==> src/rtl/read_miss_issuer_pkg.sv <==
// Shared definitions for the read-miss path: default widths, issuer FSM
// states and the R_MISS_FIFO entry layout that the read-miss handler unpacks.
package read_miss_issuer_pkg;

  localparam int RMI_ADDR_WIDTH      = 32;
  localparam int RMI_TID_WIDTH       = 4;
  localparam int RMI_ID_WIDTH        = 4;
  localparam int RMI_MAX_OUTSTANDING = 8;

  typedef enum logic [0:0] {
    S_IDLE  = 1'b0,
    S_ISSUE = 1'b1
  } rmi_state_t;

  // FIFO entry at default widths: tid in the MSBs, addr in the LSBs.
  typedef struct packed {
    logic [RMI_TID_WIDTH-1:0]  tid;
    logic [RMI_ADDR_WIDTH-1:0] addr;
  } rmi_fifo_entry_t;

endpackage

==> src/rtl/miss_credit_counter.sv <==
// Outstanding-miss credit counter: +1 per issued miss, -1 per completion.
// Flags the limit so the issuer can stall, and latches a sticky error if a
// completion arrives while nothing is outstanding.
module miss_credit_counter #(
  parameter int MAX_OUTSTANDING = 8,
  parameter int CNT_WIDTH       = $clog2(MAX_OUTSTANDING + 1)
) (
  input  logic                 clk,
  input  logic                 rst,
  input  logic                 inc,
  input  logic                 dec,
  output logic [CNT_WIDTH-1:0] count,
  output logic                 at_limit,
  output logic                 err
);

  localparam logic [CNT_WIDTH-1:0] MaxCount = CNT_WIDTH'(MAX_OUTSTANDING);

  // Count register and sticky underflow flag; simultaneous inc/dec cancel.
  // NOTE: state uses non-blocking assignments so every flop samples the
  // pre-edge values, independent of block ordering in simulation.
  always_ff @(posedge clk) begin
    if (rst) begin
      count <= '0;
      err   <= 1'b0;
    end else begin
      unique case ({inc, dec})
        2'b10: count <= count + CNT_WIDTH'(1);
        2'b01: begin
          if (count != '0) count <= count - CNT_WIDTH'(1);
          else             err   <= 1'b1;
        end
        default: count <= count;
      endcase
    end
  end

  assign at_limit = (count == MaxCount);

endmodule

==> src/rtl/read_miss_issuer.sv <==
// Read-miss initiator: pushes {tid, addr} into R_MISS_FIFO, then issues the
// matching AR on the following cycle so the FIFO entry always precedes the
// request. In-flight misses are capped by a credit counter.
module read_miss_issuer
  import read_miss_issuer_pkg::*;
#(
  parameter int ADDR_WIDTH      = RMI_ADDR_WIDTH,
  parameter int TID_WIDTH       = RMI_TID_WIDTH,
  parameter int ID_WIDTH        = RMI_ID_WIDTH,
  parameter int MAX_OUTSTANDING = RMI_MAX_OUTSTANDING,
  parameter int CNT_WIDTH       = $clog2(MAX_OUTSTANDING + 1)
) (
  input  logic                          clk,
  input  logic                          rst,
  input  logic                          miss_valid_i,
  output logic                          miss_ready_o,
  input  logic [ADDR_WIDTH-1:0]         miss_addr_i,
  input  logic [TID_WIDTH-1:0]          miss_tid_i,
  output logic                          write_en_o,
  input  logic                          full_i,
  output logic [ADDR_WIDTH+TID_WIDTH-1:0] wdata_fifo_o,
  output logic                          arvalid_o,
  input  logic                          arready_i,
  output logic [ADDR_WIDTH-1:0]         araddr_o,
  output logic [ID_WIDTH-1:0]           arid_o,
  input  logic                          cpl_i,
  output logic [CNT_WIDTH-1:0]          outstanding_o,
  output logic                          err_o
);

  rmi_state_t            state_q, state_d;
  logic [ADDR_WIDTH-1:0] araddr_q;
  logic [ID_WIDTH-1:0]   arid_q;
  logic                  accept;
  logic                  ar_fire;
  logic                  at_limit;

  // Next-state and handshake decode; rst masks every strobe so a reset cycle
  // never pushes the FIFO or presents an AR.
  // NOTE: every signal gets a default before the case so no path leaves it
  // unassigned, which would otherwise infer a latch.
  always_comb begin
    state_d   = state_q;
    accept    = 1'b0;
    ar_fire   = 1'b0;
    arvalid_o = 1'b0;
    unique case (state_q)
      S_IDLE: begin
        if (!rst && miss_valid_i && !full_i && !at_limit) begin
          accept  = 1'b1;
          state_d = S_ISSUE;
        end
      end
      S_ISSUE: begin
        arvalid_o = !rst;
        if (!rst && arready_i) begin
          ar_fire = 1'b1;
          state_d = S_IDLE;
        end
      end
      default: state_d = S_IDLE;
    endcase
  end

  // State, captured AR address and rolling AR id.
  always_ff @(posedge clk) begin
    if (rst) begin
      state_q  <= S_IDLE;
      araddr_q <= '0;
      arid_q   <= '0;
    end else begin
      state_q <= state_d;
      if (accept)  araddr_q <= miss_addr_i;
      if (ar_fire) arid_q   <= arid_q + ID_WIDTH'(1);
    end
  end

  miss_credit_counter #(
    .MAX_OUTSTANDING (MAX_OUTSTANDING),
    .CNT_WIDTH       (CNT_WIDTH)
  ) u_credit (
    .clk      (clk),
    .rst      (rst),
    .inc      (accept),
    .dec      (cpl_i),
    .count    (outstanding_o),
    .at_limit (at_limit),
    .err      (err_o)
  );

  assign miss_ready_o = accept;
  assign write_en_o   = accept;
  assign wdata_fifo_o = accept ? {miss_tid_i, miss_addr_i} : '0;
  assign araddr_o     = araddr_q;
  assign arid_o       = arid_q;

endmodule

==> config.mk <==
export PLATFORM = ihp-sg13g2
export DESIGN_NAME = read_miss_issuer
export DESIGN_NICKNAME = d
export VERILOG_FILES = /design/src/rtl/read_miss_issuer_pkg.sv /design/src/rtl/miss_credit_counter.sv /design/src/rtl/read_miss_issuer.sv
export SDC_FILE = /design/constraint.sdc
export NUM_CORES = 1
export LEC_CHECK = 0
export BUFFER_PORTS_ARGS = -buffer_cell sg13g2_buf_2
export CAP_MARGIN = 0
export CORE_ASPECT_RATIO = 0.8
export CORE_MARGIN = 20
export CORE_UTILIZATION = 45
export CTS_CLUSTER_SIZE = 7
export DETAILED_ROUTE_END_ITERATION = 12
export MAX_ROUTING_LAYER = Metal4
export PLACE_DENSITY = 0.79
export RECOVER_POWER = 25
export SYNTH_ARGS = -nofsm -noshare
export SYNTH_HDL_FRONTEND = slang
export SYNTH_SLANG_ARGS = --single-unit
==> constraint.sdc <==
create_clock -name clk -period 1.4 [get_ports clk]
set_input_delay 0.14 -clock clk [delete_from_list [all_inputs] [get_ports clk]]
set_output_delay 0.14 -clock clk [all_outputs]
set_load 0.05 [all_outputs]
==> metrics <==
P_leak 171 nW; top cell types by occurrence after synthesis nand2_1 (68), dfrbpq_1 (42), inv_1 (35), a21oi_1 (34), nor2_1 (10); fin. max-slew vios 0; leading register cell type out of synthesis dfrbpq_1; Metal3 routed WL 3.99 mm; drt wl/cell 21.6 um; area leader, netlist dfrbpq_1; cts hold-fix bufs 0; # rows 20; CP Capture Type primary output; DR top layer Metal4; # fillers 421; vias per inst 4.66; Final min period 1.31 ns; P per Cell Area 474 mW/mm^2; Max clock buf depth 2; Hold WC Path Type in2reg; crit path DAT 1.17 ns; vias in the first global route 2133; layout cell share with drive strength beyond 1 25.2%; setup ws final 0.0950 ns; WL final 9.29 mm; Req. time, crit path 1.26 ns; Rel. slew slack 90.4%; drt drc 0; area delta synth->final 41.1%; DRT iter0 DRCs 68; Syn Inst Count 241; Max VDD drop 6.88 mV; Num CTS Buffers 9; Total GRT Usage 10.6%; #FFs+latches synth 42; fmax 766 MHz; clock latency on the worst-skew pair 0.22 ns; synth top area cells dfrbpq_1 (55%), nand2_1 (13%), a21oi_1 (8.3%), inv_1 (5.1%), nor2_1 (1.9%); die height 121 um; Seq/Total Area, Yosys 55.2%; R2R setup slack 0.19 ns; Die W 142 um; fin area 0.00526 mm^2; die area 0.0172 mm^2; post-synth cell types 27; first-pass GRT wire length 14.1 mm; Setup Skew 0.00323 ns; CTS clk-pin slew, worst paths 0.04 ns; Clock Sinks 42; detailed placer's ending HPWL 7.89 mm; initial antenna violation count 0; final hold vios 0; reg2reg path depth 7; DRT Pass-1 Iters 4; Ant. Diodes 0; most numerous cell in the Yosys netlist nand2_1; CP max FO 8; Setup crit start kind flip-flop; # IOs 122; Metal2 wire length 5.15 mm; I/O Buffers 121; Starting Density 48.7%; CORE AREA 0.00766 mm^2; syn avg cell area 15.5 um^2; via count 1998; worst slack, placed 0.193 ns; Max Cap Violations 0; period utilisation layout 93.2%; max-fanout violation count 0; Ys Warns 1; TAP cells 0; outcome completed; # setup viols final 0; Metal4 wire len 146 um; hold-critical path depth 3; hold_ws 0.0958 ns; Detail Route Antenna Nets 0; Slew @ Worst Pin 0.240 ns; largest net degree at the start of global routing 9; Congestion Overflow GR 0; CTS tree done; H-tree lvl count 3; synthesized area 0.00373 mm^2; clock root buffer buf_4; DP Area 0.00514 mm^2; post-synth top area share 55.2%; routability cong. 0.773; Crit Path Category reg2out; nets@finish 467
==> sequential cells by signal (all words and copies together), names as in the netlist <==
name,cells
araddr_o,32
state_q,1
u_credit.err,1
u_credit.count,4
arid_o,4
==> layer usage <==
metal | GRT usage (%) | vias to the layer above
Metal1 | - | 1105
Metal2 | 20.0 | 864
Metal3 | 11.6 | 29
Metal4 | 0 | 0
Metal5 | - | -
==> repair_timing <==
item / CTS / global route
setup endpoints to repair: 5 / 28
gates resized for setup: 1 / 3
setup buffers: 0 / 0
==> where the power goes <==
part           internal (mW)  switching (mW)
Sequential              1.66          0.0131
Clock                  0.249           0.272
Combinational         0.0907           0.203
==> path summary, 6_finish.rpt <==
check                                 startpoint                        end
setup / recovery              state_q$_SDFF_PP0_            wdata_fifo_o[2]
setup reg to reg  u_credit.count[1]$_SDFFE_PP0P_  araddr_o[16]$_SDFFE_PP0P_
hold reg to reg        araddr_o[25]$_SDFFE_PP0P_  araddr_o[25]$_SDFFE_PP0P_
hold / removal                   miss_addr_i[18]  araddr_o[18]$_SDFFE_PP0P_
==> layout make-up <==
type / instances / area (um^2) / share of cell area, %
Clock buffer: 9 / 131 / 2.48
Timing Repair Buffer: 145 / 1230 / 23.3
Clock inverter: 6 / 32.7 / 0.621
Multi-Input combinational cell: 149 / 1310 / 24.9
Sequential cell: 42 / 2060 / 39.1
Tie cell: 42 / 305 / 5.79
Inverter: 36 / 201 / 3.83
==> cell families (layout without fill, tap and decap cells) <==
| logic type | Yosys count | in the layout | synth area share [%] |
|---|---|---|---|
| AO/OA/AOI/OAI | 37 | 37 | 9.05 |
| XOR/XNOR | 6 | 6 | 2.34 |
| multiplexers | 3 | 3 | 1.46 |
| flip-flops | 42 | 42 | 55.2 |
| AND/OR/NAND/NOR | 103 | 103 | 22.1 |
| buffers and inverters | 49 | 196 | 9.64 |
| other | 1 | 42 | 0.195 |
==> worst max-delay path, stage by stage, from the launching register on <==
cell	delay, ns
dfrbpq_1	0.21
nor4_2	0.16
nand2_2	0.10
inv_4	0.06
buf_2	0.13
nand2_1	0.09
inv_1	0.04
buf_2	0.14
==> placed cells by master (no fill, tap or decap), types with 2 or more instances in the layout <==
master,count
inv_1,41
dfrbpq_1,42
nor2_1,10
xnor2_1,2
and2_1,5
buf_4,9
mux2_1,3
o21ai_1,2
nand2_1,67
and3_1,2
nand4_1,2
buf_2,96
tiehi,42
xor2_1,4
nor3_1,2
nand3_1,2
a21oi_1,34
buf_1,49
nor2b_1,6
==> stage by stage <==
stage | power, mW | cells | util (%) | TNS (ns)
finish | 2.49 | 429 | 68.7 | 0
global route | 2.57 | 429 | 68.7 | -0.00208
CTS | 2.51 | 429 | 69.3 | 0
detailed placement | 2.00 | 414 | 67.1 | 0
global placement | 1.99 | 414 | 67.1 | 0
floorplan | 1.89 | 282 | - | 0
(Power assumes the default switching activity.)
